--- src/rtl/audio_bus_pkg.sv ---
// rtl/audio_bus_pkg.sv - register map, bit positions and bus FSM states for the audio bus responder
package audio_bus_pkg;

    localparam logic [1:0] REG_CTRL    = 2'd0;
    localparam logic [1:0] REG_STATUS  = 2'd1;
    localparam logic [1:0] REG_TX_DATA = 2'd2;
    localparam logic [1:0] REG_RX_DATA = 2'd3;

    localparam int CTRL_WIDTH     = 4;
    localparam int CTRL_TX_EN     = 0;
    localparam int CTRL_RX_EN     = 1;
    localparam int CTRL_TX_IRQ_EN = 2;
    localparam int CTRL_RX_IRQ_EN = 3;

    localparam int STAT_TX_LEVEL_LSB = 0;
    localparam int STAT_RX_LEVEL_LSB = 8;
    localparam int STAT_TX_FULL      = 16;
    localparam int STAT_RX_EMPTY     = 17;
    localparam int STAT_RX_OVERFLOW  = 18;
    localparam int STAT_TX_DROP      = 19;

    typedef enum logic [1:0] {
        ST_IDLE,
        ST_ACCESS,
        ST_ACK,
        ST_RELEASE
    } bus_state_t;

endpackage

--- src/rtl/sync_fifo.sv ---
// rtl/sync_fifo.sv - single-clock FIFO; pushes when full and pops when empty are ignored
module sync_fifo #(
    parameter int WIDTH = 16,
    parameter int DEPTH = 16
) (
    input  logic                     clk,
    input  logic                     reset,
    input  logic                     push,
    input  logic [WIDTH-1:0]         push_data,
    input  logic                     pop,
    output logic [WIDTH-1:0]         head,
    output logic                     full,
    output logic                     empty,
    output logic [$clog2(DEPTH):0]   level
);

    localparam int AW = $clog2(DEPTH);
    localparam logic [AW:0] DEPTH_LVL = (AW+1)'(DEPTH);

    logic [WIDTH-1:0] mem [DEPTH];
    logic [AW-1:0]    wr_ptr;
    logic [AW-1:0]    rd_ptr;
    logic [AW:0]      count;
    logic             do_push;
    logic             do_pop;

    // Full is checked against the current count, so a simultaneous pop never admits a push.
    assign do_push = push & ~full;
    assign do_pop  = pop & ~empty;

    always_ff @(posedge clk or posedge reset) begin
        if (reset) begin
            wr_ptr <= '0;
            rd_ptr <= '0;
            count  <= '0;
        end else begin
            if (do_push) wr_ptr <= wr_ptr + 1'b1;
            if (do_pop)  rd_ptr <= rd_ptr + 1'b1;
            count <= count + {{AW{1'b0}}, do_push} - {{AW{1'b0}}, do_pop};
        end
    end

    always_ff @(posedge clk) begin
        if (do_push) mem[wr_ptr] <= push_data;
    end

    assign head  = mem[rd_ptr];
    assign full  = (count == DEPTH_LVL);
    assign empty = (count == '0);
    assign level = count;

endmodule

--- src/rtl/audio_bus_responder.sv ---
// rtl/audio_bus_responder.sv - bridge-side register target with TX/RX sample FIFOs for the audio codec
module audio_bus_responder
    import audio_bus_pkg::*;
#(
    parameter int FIFO_DEPTH = 16,
    parameter int TX_LOW_WM  = 4,
    parameter int RX_HIGH_WM = 8
) (
    input  logic        clk,
    input  logic        reset,
    input  logic [10:0] address,
    input  logic        bus_enable,
    input  logic [3:0]  byte_enable,
    input  logic        rw,
    input  logic [31:0] write_data,
    output logic [31:0] read_data,
    output logic        acknowledge,
    output logic        irq,
    output logic [15:0] sample_out,
    output logic        sample_valid,
    input  logic        sample_ready,
    input  logic [15:0] sample_in,
    input  logic        sample_in_valid
);

    localparam int LW = $clog2(FIFO_DEPTH) + 1;
    localparam logic [LW-1:0] TX_LOW_WM_LVL  = LW'(TX_LOW_WM);
    localparam logic [LW-1:0] RX_HIGH_WM_LVL = LW'(RX_HIGH_WM);

    bus_state_t state;
    bus_state_t next_state;
    logic       access;
    logic       wait_low;

    logic [CTRL_WIDTH-1:0] ctrl;
    logic                  rx_overflow;
    logic                  tx_drop;

    logic [LW-1:0] tx_level;
    logic [LW-1:0] rx_level;
    logic          tx_full;
    logic          tx_empty;
    logic          rx_full;
    logic          rx_empty;
    logic [15:0]   tx_head;
    logic [15:0]   rx_head;

    logic [1:0]  reg_sel;
    logic        bus_write;
    logic        bus_read;
    logic        tx_push_req;
    logic        tx_pop;
    logic        rx_push;
    logic        rx_pop;
    logic        tx_drop_evt;
    logic        rx_ovf_evt;
    logic        status_clr;
    logic        ctrl_we;
    logic [31:0] status_word;
    logic [31:0] read_mux;
    logic        unused_bits;

    assign reg_sel     = address[3:2];
    assign unused_bits = &{1'b0, address[10:4], address[1:0], byte_enable[3],
                           write_data[31:20], write_data[17:16]};

    // wait_low blocks a request that was already held across reset until the bridge drops it.
    always_comb begin
        next_state = state;
        access     = 1'b0;
        case (state)
            ST_IDLE:    if (bus_enable && !wait_low) next_state = ST_ACCESS;
            ST_ACCESS: begin
                access     = 1'b1;
                next_state = ST_ACK;
            end
            ST_ACK:     next_state = ST_RELEASE;
            ST_RELEASE: if (!bus_enable) next_state = ST_IDLE;
            default:    next_state = ST_IDLE;
        endcase
    end

    assign bus_write   = access & ~rw;
    assign bus_read    = access & rw;
    assign tx_push_req = bus_write && (reg_sel == REG_TX_DATA) && (byte_enable[1:0] == 2'b11);
    assign ctrl_we     = bus_write && (reg_sel == REG_CTRL) && byte_enable[0];
    assign status_clr  = bus_write && (reg_sel == REG_STATUS) && byte_enable[2];
    assign rx_pop      = bus_read && (reg_sel == REG_RX_DATA);

    assign sample_valid = ctrl[CTRL_TX_EN] & ~tx_empty;
    assign sample_out   = tx_head;
    assign tx_pop       = sample_valid & sample_ready;
    assign rx_push      = sample_in_valid & ctrl[CTRL_RX_EN];
    assign tx_drop_evt  = tx_push_req & tx_full;
    assign rx_ovf_evt   = rx_push & rx_full;

    sync_fifo #(.WIDTH(16), .DEPTH(FIFO_DEPTH)) u_tx_fifo (
        .clk       (clk),
        .reset     (reset),
        .push      (tx_push_req),
        .push_data (write_data[15:0]),
        .pop       (tx_pop),
        .head      (tx_head),
        .full      (tx_full),
        .empty     (tx_empty),
        .level     (tx_level)
    );

    sync_fifo #(.WIDTH(16), .DEPTH(FIFO_DEPTH)) u_rx_fifo (
        .clk       (clk),
        .reset     (reset),
        .push      (rx_push),
        .push_data (sample_in),
        .pop       (rx_pop),
        .head      (rx_head),
        .full      (rx_full),
        .empty     (rx_empty),
        .level     (rx_level)
    );

    always_comb begin
        status_word = '0;
        status_word[STAT_TX_LEVEL_LSB +: 8] = 8'(tx_level);
        status_word[STAT_RX_LEVEL_LSB +: 8] = 8'(rx_level);
        status_word[STAT_TX_FULL]           = tx_full;
        status_word[STAT_RX_EMPTY]          = rx_empty;
        status_word[STAT_RX_OVERFLOW]       = rx_overflow;
        status_word[STAT_TX_DROP]           = tx_drop;
    end

    always_comb begin
        read_mux = '0;
        case (reg_sel)
            REG_CTRL:    read_mux[CTRL_WIDTH-1:0] = ctrl;
            REG_STATUS:  read_mux = status_word;
            REG_TX_DATA: read_mux = '0;
            REG_RX_DATA: if (!rx_empty) read_mux[15:0] = rx_head;
            default:     read_mux = '0;
        endcase
    end

    always_ff @(posedge clk or posedge reset) begin
        if (reset) begin
            state       <= ST_IDLE;
            wait_low    <= 1'b1;
            acknowledge <= 1'b0;
            read_data   <= '0;
        end else begin
            state       <= next_state;
            acknowledge <= access;
            if (!bus_enable) wait_low <= 1'b0;
            if (access) read_data <= rw ? read_mux : 32'h0;
        end
    end

    // A new event in the same cycle as a W1C clear leaves the sticky bit set.
    always_ff @(posedge clk or posedge reset) begin
        if (reset) begin
            ctrl        <= '0;
            rx_overflow <= 1'b0;
            tx_drop     <= 1'b0;
            irq         <= 1'b0;
        end else begin
            if (ctrl_we) ctrl <= write_data[CTRL_WIDTH-1:0];
            if (rx_ovf_evt)
                rx_overflow <= 1'b1;
            else if (status_clr && write_data[STAT_RX_OVERFLOW])
                rx_overflow <= 1'b0;
            if (tx_drop_evt)
                tx_drop <= 1'b1;
            else if (status_clr && write_data[STAT_TX_DROP])
                tx_drop <= 1'b0;
            irq <= (ctrl[CTRL_TX_IRQ_EN] && (tx_level <= TX_LOW_WM_LVL)) ||
                   (ctrl[CTRL_RX_IRQ_EN] && (rx_level >= RX_HIGH_WM_LVL));
        end
    end

endmodule

--- config.mk ---
export PLATFORM = ihp-sg13g2
export DESIGN_NAME = audio_bus_responder
export DESIGN_NICKNAME = d
export VERILOG_FILES = /design/src/rtl/audio_bus_pkg.sv /design/src/rtl/sync_fifo.sv /design/src/rtl/audio_bus_responder.sv
export SDC_FILE = /design/constraint.sdc
export NUM_CORES = 1
export LEC_CHECK = 0
export ABC_AREA = 1
export BUFFER_PORTS_ARGS = -buffer_cell sg13g2_buf_2
export CAP_MARGIN = 10
export CORE_ASPECT_RATIO = 0.6
export CORE_MARGIN = 25
export CORE_UTILIZATION = 39
export DETAILED_ROUTE_END_ITERATION = 8
export PLACE_DENSITY_LB_ADDON = 0.3
export SLEW_MARGIN = 20
export SYNTH_ARGS = -nofsm -noshare
export SYNTH_HDL_FRONTEND = slang
export SYNTH_SLANG_ARGS = --single-unit
--- constraint.sdc ---
create_clock -name clk -period 1.7 [get_ports clk]
set_input_delay 0.17 -clock clk [delete_from_list [all_inputs] [get_ports clk]]
set_output_delay 0.17 -clock clk [all_outputs]
set_load 0.05 [all_outputs]
==> results of run 1 <==
[flip-flops by register name, indices dropped and copies added (netlist names), 2 cells and up]
| register | flops |
|---|---|
| u_tx_fifo.mem | 256 |
| u_rx_fifo.rd_ptr | 4 |
| u_rx_fifo.level | 5 |
| u_tx_fifo.wr_ptr | 4 |
| u_rx_fifo.wr_ptr | 4 |
| u_tx_fifo.level | 5 |
| state | 2 |
| ctrl | 4 |
| u_tx_fifo.rd_ptr | 4 |
| u_rx_fifo.mem | 256 |
| read_data | 20 |
[worst max-delay path by stage]
| stage | slack [ns] | depth (start not counted) | end | start |
|---|---|---|---|---|
| detailed placement | -0.07 | 13 | u_rx_fifo.level[4]$_DFF_PP0_ | address[2] |
| CTS | -0.06 | 9 | sample_out[5] | u_tx_fifo.rd_ptr[1]$_DFFE_PP0P_ |
| global placement | -0.04 | 8 | read_data[7]$_DFFE_PP0P_ | address[2] |
| global route | -0.14 | 8 | sample_out[15] | u_tx_fifo.rd_ptr[0]$_DFFE_PP0P_ |
| floorplan | 0.28 | 8 | sample_out[14] | u_tx_fifo.rd_ptr[1]$_DFFE_PP0P_ |
| finish | 0.02 | 8 | sample_out[7] | u_tx_fifo.rd_ptr[0]$_DFFE_PP0P_ |
[final cells by class]
cell class | count | area (µm²) | share of cell area [%]
timing repair buffer | 579 | 6460 | 10.6
multi-input combinational | 2015 | 17700 | 29.1
clock buffer | 98 | 4450 | 7.31
clock inverter | 1 | 5.44 | 0.00895
inverter | 86 | 524 | 0.862
sequential | 569 | 27900 | 45.9
tie | 524 | 3800 | 6.26
[through the flow]
stage / setup WS (ns) / TNS (ns)
floorplan: 0.280 / 0
global placement: -0.0449 / -0.183
detailed placement: -0.0654 / -0.416
CTS: -0.0584 / -0.388
global route: -0.139 / -4.86
finish: 0.0229 / 0
[cells in the mapped netlist, types with 2 or more instances]
master    number  area (µm²)
a21o_1        10         127
a21oi_1      104         943
a221oi_1      24         348
a22oi_1       56         608
buf_1        126         914
buf_16         3         136
buf_2         46         417
buf_4         81        1180
buf_8         38         896
dfrbpq_1     569       27900
inv_1         82         446
inv_2          2        14.5
inv_8          2        36.3
mux2_1         6         109
nand2_1      657        4770
nand2_2       10         109
nand2b_1     208        1890
nand3_1      241        2190
nand4_1        8        87.1
nor2_1        40         290
nor2_2         7        76.2
nor2b_1        8        72.6
nor2b_2        2        25.4
nor3_1        10        90.7
nor3_2         4        65.3
o21ai_1      592        5370
xnor2_1       18         261
xor2_1         8         116
[power groups by stage]
stage	clock network (mW)	registers [mW]	logic, mW
6_report	12.7	23.1	12.4
4_1_cts	12.7	23.1	11.5
2_1_floorplan	0	23.0	6.88
3_3_place_gp	0	23.2	10.3
5_1_grt	13.2	23.3	13.6
3_5_place_dp	0	23.3	10.5
[metal layers]
| layer | track usage [%] | part of all wire [%] |
|---|---|---|
| Metal3 | 17.2 | 53 |
| Metal5 | 0 | 0 |
| Metal4 | 0.00745 | 1.4 |
| Metal2 | 16.8 | 45 |
[logic make-up after synthesis]
logic type | Yosys count | synth area share [%]
mux | 6 | 0.220
xor+xnor | 26 | 0.763
other cells | 2 | 0.0293
compound gates | 786 | 14.9
simple gates | 1197 | 19.6
flops | 569 | 56.3
buf+inv | 380 | 8.16
[what timing repair did]
action / in CTS / in global routing
setup buffers: 13 / 32
setup endpoints to repair: 39 / 229
pin swaps: 20 / 43
endpoints found under the hold margin: 8 / 0
resized for setup: 102 / 108
hold buffers: 7 / 0
[critical path, cell delays in order, from the launching register on]
cell and delay, ns:
dfrbpq_2 0.27, buf_8 0.13, buf_16 0.08, mux2_1 0.15, a221oi_1 0.17, nor2_1 0.08, nor2_1 0.08, a22oi_1 0.08
buf_4 0.13
==> reports/results.ini, run 1 <==
[outcome]
status = finished with violations
violations = max-fanout violations

[clock_tree]
numCtsBuffers = 89
h-tree-depth = 4
cts_root_buf = buf_16
clockBufferDepth = 3
cts.sinks = 569
cts_tree = done
worstSkewPairLatency_ns = 0.33
clk_pin_slew_ns = 0.03

[cells_and_area]
final_area_mm2 = 0.0608
diodes = 0
final_common_cell = nand2_1
fillerInstances = 7218
final_cell_mix = nand2_1, o21ai_1, dfrbpq_1, tiehi, buf_1
layout-drive-gt1-share_pct = 11.4
final_core_util_pct = 48.6
layoutNonFillerInstCount = 3872
nets = 3933
syn2layout_area_growth_pct = 22.8

[timing]
worst_pin_slew_ns = 0.358
relSlewSlack_pct = 85.7
fin_crit_sh_pct = 98.7
hold_viol = 0
fmax_mhz = 596
drv_fanout = 1
clock_skew_ns = 0.00696
fin_crit_ns = 1.68
rsz0062_at_grt = yes
finalSetupViolCount = 0
final_max_slew_viol_count = 0
hold_ws_ns = 0.0717

[power_and_ir_drop]
p_comb_share_pct = 25.7
leakagePower_nw = 4380
clock_power_share_pct = 26.3
p_sw_share_pct = 26.1
p_switching_mw = 12.6
finalPower_mw = 48.2
p_int_mw = 35.6
ir_drop_v = 0.0216
p_per_area_mw_per_mm2 = 793
pwr-share-seq_pct = 48.0

[synthesis]
yosysUniqueCellTypes = 32
yosys_most_used_dff = dfrbpq_1
syn-cell-area_mm2 = 0.0495
synth_warnings = 1
synth.avg_cell_area_um2 = 16.7
synthCells = 2966
seq_area_frac_synth_pct = 56.3
synth_seq_cells = 569

[detailed_routing]
drt_iter0_drc = 955
drt_wl_total_um = 113000
vias = 21900
via_per_inst = 5.66
metal3WireLength_um = 60200
route.metal4.wl_um = 1610
ant_nets = 0
drt-metal2-wl_um = 50800
drc_errors = 0
avgRoutedWirePerCell_um = 29.1
firstDrtPassIters = 5

[worst_setup_path]
r2r_cells = 12
r2r_slack_ns = 0.02
cp_data_arrival_time_ns = 1.51
worstSetupPathType = reg -> out
startpoint_type = flip-flop
r2r_end = u_tx_fifo.mem[8][5]$_DFFE_PP_
required_ns = 1.53
cp_max_fo = 8
end_kind = output port
worstReg2RegStart = state[1]$_DFFE_PP0P_

[hold_path]
worstHoldPathCells = 3
holdCritStartpoint = write_data[15]
whs_endpoint = u_tx_fifo.mem[14][15]$_DFFE_PP_
hold_class = in -> reg

[floorplanning]
die_w_um = 510
die_h_um = 326
ios = 120
rows = 72
dieArea_mm2 = 0.166
nWellTaps = 0
core_mm2 = 0.125
initial_core_util_pct = 39.6

[global_route]
overflow = 0
antenna_found_initial = 0
grt_usage_pct = 8.53
grt_pass1_wl_um = 165000
grt_pass1_vias = 22700
grt_max_degree = 17

[job]
cap_violations = 0

[placed_design]
io_buffers = 83
hpwl_um = 84800
dpl.cell_count = 3721
place.gp.congestion = 0.484
place_area_mm2 = 0.0544

Power figures use the tool's default switching activity.
==> run 2: changes to the inputs <==
--- a/config.mk
+++ b/config.mk
@@ -13,6 +13,7 @@
 export CORE_UTILIZATION = 39
 export DETAILED_ROUTE_END_ITERATION = 8
 export PLACE_DENSITY_LB_ADDON = 0.3
+export REMOVE_ABC_BUFFERS = 1
 export SLEW_MARGIN = 20
 export SYNTH_ARGS = -nofsm -noshare
 export SYNTH_HDL_FRONTEND = slang
==> reports/results.ini, run 2 (same netlist as run 1, synthesis figures left out) <==
[power_and_ir_drop]
p_per_area_mw_per_mm2 = 762  ; was 793 mW/mm²
p_sw_share_pct = 25.9  ; was 26.1%
leakagePower_nw = 4300  ; was 4380 nW
ir_drop_v = 0.0144  ; was 0.0216 V
p_comb_share_pct = 25.4  ; was 25.7%
pwr-share-seq_pct = 48.3  ; was 48.0%
p_switching_mw = 12.4  ; was 12.6 mW
clock_power_share_pct = 26.3  ; about the same
p_int_mw = 35.5  ; was 35.6 mW

[cells_and_area]
nets = 3973  ; was 3,933
final_common_cell = nand2_1  ; unchanged
final_cell_mix = nand2_1, o21ai_1, dfrbpq_1, tiehi, buf_1  ; unchanged
layout-drive-gt1-share_pct = 13.3  ; was 11.4%
diodes = 0  ; unchanged
fillerInstances = 7078  ; was 7,218
syn2layout_area_growth_pct = 27.0  ; was 22.8%
reg_top3 = u_rx_fifo.mem: 256 flops, u_tx_fifo.mem: 256 flops, read_data: 20 flops  ; unchanged
final_core_util_pct = 50.3  ; was 48.6%

[timing]
finalSetupTns_ns = -0.0498  ; was 0 ns
fin_crit_sh_pct = 101  ; was 98.7%
hold_viol = 0  ; unchanged
finalWorstSetupSlack_ns = -0.0238  ; was 0.0229 ns
finalSetupViolCount = 5  ; was 0
clock_skew_ns = 0.00657  ; was 0.00696 ns
drv_fanout = 1  ; unchanged
fmax_mhz = 580  ; was 596 MHz
worst_pin_slew_ns = 0.374  ; was 0.358 ns
fin_crit_ns = 1.72  ; was 1.68 ns
final_max_slew_viol_count = 0  ; unchanged
relSlewSlack_pct = 85.1  ; was 85.7%
rsz0062_at_grt = yes  ; unchanged

[global_route]
overflow = 0  ; unchanged
grt_pass1_wl_um = 162000  ; was 165,000 µm
grt_pass1_vias = 22900  ; was 22,700
grt_usage_pct = 8.32  ; was 8.53%
antenna_found_initial = 0  ; unchanged
grt_max_degree = 17  ; unchanged

[placed_design]
io_buffers = 83  ; unchanged
place.gp.congestion = 0.484  ; about the same
hpwl_um = 82100  ; was 84,800 µm

[clock_tree]
cts_tree = done  ; unchanged
numCtsBuffers = 89  ; unchanged
h-tree-depth = 4  ; unchanged
clk_pin_slew_ns = 0.03  ; about the same
clockBufferDepth = 3  ; unchanged
cts.sinks = 569  ; unchanged
worstSkewPairLatency_ns = 0.33  ; about the same
cts_root_buf = buf_16  ; unchanged

[floorplanning]
core_mm2 = 0.125  ; unchanged
dieArea_mm2 = 0.166  ; unchanged
initial_core_util_pct = 39.6  ; unchanged
die_h_um = 326  ; unchanged
rows = 72  ; unchanged
nWellTaps = 0  ; unchanged
ios = 120  ; unchanged
die_w_um = 510  ; unchanged

[worst_setup_path]
worstReg2RegStart = state[1]$_DFFE_PP0P_  ; unchanged
r2r_end = u_tx_fifo.mem[2][1]$_DFFE_PP_  ; was u_tx_fifo.mem[8][5]$_DFFE_PP_
cp_data_arrival_time_ns = 1.91  ; was 1.51 ns
crit_path_end = u_tx_fifo.mem[2][1]$_DFFE_PP_  ; was sample_out[7]
crit_family = buffers and inverters  ; unchanged
worstSetupPathType = reg -> reg  ; was reg -> out
required_ns = 1.89  ; was 1.53 ns
crit_slowest_cell = dfrbpq_1  ; was dfrbpq_2
end_kind = flip-flop  ; was output port
path_cells = nand2b_1 > buf_8 > nor2_2 > nand3_1 > buf_2 > nor2_2 > buf_8 > inv_8 > nor2_2 > buf_2 > nand3_1 > buf_2 > buf_8 > buf_16 > o21ai_1  ; was buf_8 > buf_16 > mux2_1 > a221oi_1 > nor2_1 > nor2_1 > a22oi_1 > buf_4
r2r_slack_ns = -0.02  ; was 0.02 ns
max_stage_delay_ns = 0.18  ; was 0.27 ns
crit_cells = 15  ; was 8
r2r_cells = 15  ; was 12
startpoint_type = flip-flop  ; unchanged
critPathLaunch = state[1]$_DFFE_PP0P_  ; was u_tx_fifo.rd_ptr[0]$_DFFE_PP0P_
path_buf_inv = 8  ; was 3
cp_max_fo = 6  ; was 8

[detailed_routing]
metal3WireLength_um = 57600  ; was 60,200 µm
drt_wl_total_um = 110000  ; was 113,000 µm
firstDrtPassIters = 4  ; was 5
via_per_inst = 5.64  ; was 5.66
drt-metal2-wl_um = 50400  ; was 50,800 µm
drc_errors = 0  ; unchanged
ant_nets = 0  ; unchanged
avgRoutedWirePerCell_um = 28.1  ; was 29.1 µm
route.metal4.wl_um = 1940  ; was 1610 µm
vias = 22000  ; was 21,900
drt_iter0_drc = 1012  ; was 955

[job]
cap_violations = 0  ; unchanged

[hold_path]
hold_class = in -> reg  ; unchanged
worstHoldPathCells = 3  ; unchanged

[outcome]
status = finished with violations  ; unchanged
violations = max-fanout violations, negative setup slack  ; was max-fanout violations

## run 2: stage by stage
step / power (mW) / std cells / setup WS [ns] / cell area (µm²) / hold WS, ns
after global routing: 49.9 / 3912 / -0.155 / 62900 / 0.0157
after CTS: 47.3 / 3859 / -0.0619 / 60100 / 0.000562
after global placement: 33.4 / 3736 / -0.0932 / 54700 / 0.275
after detailed placement: 33.6 / 3736 / -0.186 / 54700 / 0.279
after floorplan: 29.4 / 3194 / -1.40 / 49700 / 0.239
final: 47.9 / 3912 / -0.0238 / 62900 / 0.0688
## run 2: final cells by class
cell class | instances | area [µm²] | share of cell area, %
Clock buffer | 98 | 4450 | 7.07
Clock inverter | 1 | 5.44 | 0.00866
Inverter | 86 | 513 | 0.817
Multi-Input combinational cell | 2015 | 17800 | 28.3
Sequential cell | 569 | 27900 | 44.3
Tie cell | 524 | 3800 | 6.05
Timing Repair Buffer | 619 | 8440 | 13.4
## run 2: worst min-delay path by stage
stage | startpoint | to | slack, ns
finish | write_data[7] | u_tx_fifo.mem[11][7]$_DFFE_PP_ | 0.07
global route | write_data[7] | u_tx_fifo.mem[11][7]$_DFFE_PP_ | 0.02
CTS | write_data[7] | u_tx_fifo.mem[11][7]$_DFFE_PP_ | 0.0006
detailed placement | u_rx_fifo.mem[8][6]$_DFFE_PP_ | u_rx_fifo.mem[8][6]$_DFFE_PP_ | 0.28
global placement | u_rx_fifo.mem[5][15]$_DFFE_PP_ | u_rx_fifo.mem[5][15]$_DFFE_PP_ | 0.27
floorplan | bus_enable | wait_low$_DFFE_PP1N_ | 0.24
## run 2: power by group through the flow
stage,logic (mW),clock network [mW],registers [mW]
finish,12.2,12.6,23.1
detailed placement,10.3,0,23.2
floorplan,5.99,0,23.4
global route,13.3,13.2,23.3
CTS,11.5,12.7,23.1
global placement,10.2,0,23.2
## run 2: repair_timing
action,in CTS,in global routing
gates resized for setup,134,253
setup endpoints to repair,213,250
setup buffers,20,60
hold buffers,6,0
endpoints found under the hold margin,6,0
pin swaps,27,59
## run 2: worst min-delay path: stages
cell and delay [ns]:
buf_2 0.06, inv_1 0.07, o21ai_1 0.07
## run 2: metal layers
layer | GRT usage [%] | part of all wire, %
Metal4 | 0.0398 | 1.8
Metal5 | 0 | 0.010
Metal3 | 16.4 | 52
Metal2 | 16.7 | 46
==> run 3: changes to the inputs <==
--- a/config.mk
+++ b/config.mk
@@ -12,7 +12,7 @@
 export CORE_MARGIN = 25
 export CORE_UTILIZATION = 39
 export DETAILED_ROUTE_END_ITERATION = 8
-export PLACE_DENSITY_LB_ADDON = 0.3
+export PLACE_DENSITY = 0.54
 export REMOVE_ABC_BUFFERS = 1
 export SLEW_MARGIN = 20
 export SYNTH_ARGS = -nofsm -noshare
==> reports/results.ini, run 3 (same netlist as run 1, synthesis figures left out) <==
[outcome]
status = finished with violations  ; unchanged
violations = max-fanout violations, negative setup slack  ; unchanged

[clock_tree]
clk_pin_slew_ns = 0.02  ; was 0.03 ns
clockBufferDepth = 3  ; unchanged
h-tree-depth = 4  ; unchanged
cts.sinks = 569  ; unchanged
cts_tree = done  ; unchanged
worstSkewPairLatency_ns = 0.33  ; about the same
cts_root_buf = buf_16  ; unchanged
numCtsBuffers = 89  ; unchanged

[worst_setup_path]
cp_max_fo = 8  ; was 6
end_kind = flip-flop  ; unchanged
required_ns = 1.89  ; about the same
r2r_slack_ns = -0.02  ; about the same
worstSetupPathType = reg -> reg  ; unchanged
r2r_end = u_tx_fifo.mem[1][7]$_DFFE_PP_  ; was u_tx_fifo.mem[2][1]$_DFFE_PP_
r2r_cells = 14  ; was 15
path_cells = nand2b_2 > buf_8 > nor2_2 > nand3_1 > nor2_2 > buf_8 > inv_8 > nor2_2 > buf_1 > nand3_1 > buf_2 > buf_8 > buf_16 > o21ai_1  ; was nand2b_1 > buf_8 > nor2_2 > nand3_1 > buf_2 > nor2_2 > buf_8 > inv_8 > nor2_2 > buf_2 > nand3_1 > buf_2 > buf_8 > buf_16 > o21ai_1
crit_slowest_cell = dfrbpq_1  ; unchanged
worstReg2RegStart = state[1]$_DFFE_PP0P_  ; unchanged
startpoint_type = flip-flop  ; unchanged
max_stage_delay_ns = 0.17  ; was 0.18 ns
cp_data_arrival_time_ns = 1.91  ; about the same

[power_and_ir_drop]
p_per_area_mw_per_mm2 = 773  ; was 762 mW/mm²
p_switching_mw = 12.6  ; was 12.4 mW
p_sw_share_pct = 26.2  ; was 25.9%
pwr-share-seq_pct = 48.2  ; was 48.3%
p_comb_share_pct = 25.4  ; about the same
leakagePower_nw = 4330  ; was 4300 nW
ir_drop_v = 0.0266  ; was 0.0144 V
p_int_mw = 35.5  ; about the same
clock_power_share_pct = 26.3  ; about the same

[timing]
fin_crit_sh_pct = 101  ; about the same
final_max_slew_viol_count = 0  ; unchanged
clock_skew_ns = 0.00701  ; was 0.00657 ns
drv_fanout = 1  ; unchanged
finalWorstSetupSlack_ns = -0.0184  ; was -0.0238 ns
relSlewSlack_pct = 85.6  ; was 85.1%
fmax_mhz = 582  ; was 580 MHz
finalSetupViolCount = 5  ; unchanged
rsz0062_at_grt = yes  ; unchanged
worst_pin_slew_ns = 0.362  ; was 0.374 ns
hold_viol = 0  ; unchanged
fin_crit_ns = 1.72  ; about the same

[global_route]
grt_usage_pct = 8.67  ; was 8.32%
grt_max_degree = 17  ; unchanged
grt_pass1_wl_um = 169000  ; was 162,000 µm
overflow = 0  ; unchanged
grt_pass1_vias = 23200  ; was 22,900
antenna_found_initial = 0  ; unchanged

[detailed_routing]
drc_errors = 0  ; unchanged
vias = 22100  ; was 22,000
via_per_inst = 5.67  ; was 5.64
firstDrtPassIters = 5  ; was 4
route.metal4.wl_um = 1460  ; was 1940 µm
drt_iter0_drc = 1034  ; was 1,012
drt-metal2-wl_um = 53100  ; was 50,400 µm
avgRoutedWirePerCell_um = 29.2  ; was 28.1 µm
metal3WireLength_um = 58900  ; was 57,600 µm
ant_nets = 0  ; unchanged
drt_wl_total_um = 114000  ; was 110,000 µm

[floorplanning]
die_w_um = 510  ; unchanged
ios = 120  ; unchanged
core_mm2 = 0.125  ; unchanged
nWellTaps = 0  ; unchanged
rows = 72  ; unchanged
dieArea_mm2 = 0.166  ; unchanged
initial_core_util_pct = 39.6  ; unchanged
die_h_um = 326  ; unchanged

[job]
cap_violations = 0  ; unchanged

[cells_and_area]
multiInputGateArea_mm2 = 0.0178  ; about the same
final_common_cell = nand2_1  ; unchanged
reg_top3 = u_rx_fifo.mem: 256 flops, u_tx_fifo.mem: 256 flops, read_data: 20 flops  ; unchanged
diodes = 0  ; unchanged
final_cell_mix = nand2_1, o21ai_1, dfrbpq_1, tiehi, buf_1  ; unchanged
final_area_mm2 = 0.0622  ; was 0.0629 mm²
layoutNonFillerInstCount = 3892  ; was 3,912
fillerInstances = 7132  ; was 7,078
nets = 3953  ; was 3,973
regArea_mm2 = 0.0279  ; about the same
layout-drive-gt1-share_pct = 12.8  ; was 13.3%
syn2layout_area_growth_pct = 25.6  ; was 27.0%

[placed_design]
hpwl_um = 87200  ; was 82,100 µm
place_area_mm2 = 0.0546  ; was 0.0547 mm²
dpl.cell_count = 3729  ; was 3,736
place.gp.congestion = 0.484  ; about the same
io_buffers = 83  ; unchanged

[hold_path]
whs_endpoint = u_tx_fifo.mem[14][3]$_DFFE_PP_  ; was u_tx_fifo.mem[11][7]$_DFFE_PP_
holdCritStartpoint = write_data[3]  ; was write_data[7]
worstHoldPathCells = 3  ; unchanged
hold_class = in -> reg  ; unchanged

run 3: changes by cell type in the layout (fill, tap and decap cells not counted), sizes merged:
cell / previous run / this run
dlygate4sd3: 6 / 8
buf: 711 / 689
run 3: final cells by class:
type | count | share of cell area [%]
Clock buffer | 98 | 7.15
Multi-Input combinational cell | 2015 | 28.6
Tie cell | 524 | 6.12
Inverter | 86 | 0.829
Clock inverter | 1 | 0.00875
Sequential cell | 569 | 44.8
Timing Repair Buffer | 599 | 12.5
run 3: power by group through the flow:
stage / sequential (mW) / clock, mW / combinational (mW)
floorplan: 23.4 / 0 / 5.99
global placement: 23.2 / 0 / 10.4
detailed placement: 23.3 / 0 / 10.5
CTS: 23.2 / 12.7 / 11.6
global route: 23.4 / 13.3 / 13.4
finish: 23.2 / 12.6 / 12.2
run 3: what timing repair did:
item / 4_1_cts / 5_1_grt
hold buffers: 8 / 0
gates resized for setup: 118 / 232
setup buffers: 18 / 44
hold endpoints to repair: 10 / 0
pin swaps: 22 / 47
endpoints found under the setup margin: 100 / 261
run 3: routing by layer:
layer   vias up  share of wire [%]  global-route usage (%)
Metal1    11700                  -                       -
Metal2    10100                 47                    17.9
Metal3      269                 52                    16.8
Metal4        2                1.3                  0.0298
Metal5        -              0.019                       0
run 3: metrics by stage:
stage          setup slack [ns]  setup TNS [ns]  hold WS (ns)  total power [mW]  utilization [%]
3_3_place_gp            -0.0729          -0.737         0.275              33.6             43.7
3_5_place_dp             -0.117           -2.48         0.279              33.8             43.7
2_1_floorplan             -1.40         -164.90         0.239              29.4                -
4_1_cts                 -0.0293         -0.0894      0.000998              47.5             47.9
6_report                -0.0184         -0.0452        0.0573              48.0             49.7
5_1_grt                  -0.196          -17.49       0.00515              50.1             49.7
run 3: critical path: cells and delay by family (launching register included):
kind,cells,cell delay [ns]
AND/OR/NAND/NOR,6,0.66
buffers and inverters,7,0.65
flip-flops,1,0.17
AO/OA/AOI/OAI,1,0.08
run 3: how the worst max path moves through the flow:
stage,from,endpoint,depth (start not counted)
5_1_grt,state[1]$_DFFE_PP0P_,u_tx_fifo.mem[1][7]$_DFFE_PP_,14
3_3_place_gp,state[0]$_DFFE_PP0P_,u_tx_fifo.mem[8][8]$_DFFE_PP_,13
4_1_cts,u_tx_fifo.rd_ptr[0]$_DFFE_PP0P_,sample_out[7],7
6_report,state[1]$_DFFE_PP0P_,u_tx_fifo.mem[1][7]$_DFFE_PP_,14
2_1_floorplan,u_tx_fifo.rd_ptr[1]$_DFFE_PP0P_,sample_out[14],7
3_5_place_dp,state[0]$_DFFE_PP0P_,u_tx_fifo.mem[8][8]$_DFFE_PP_,12
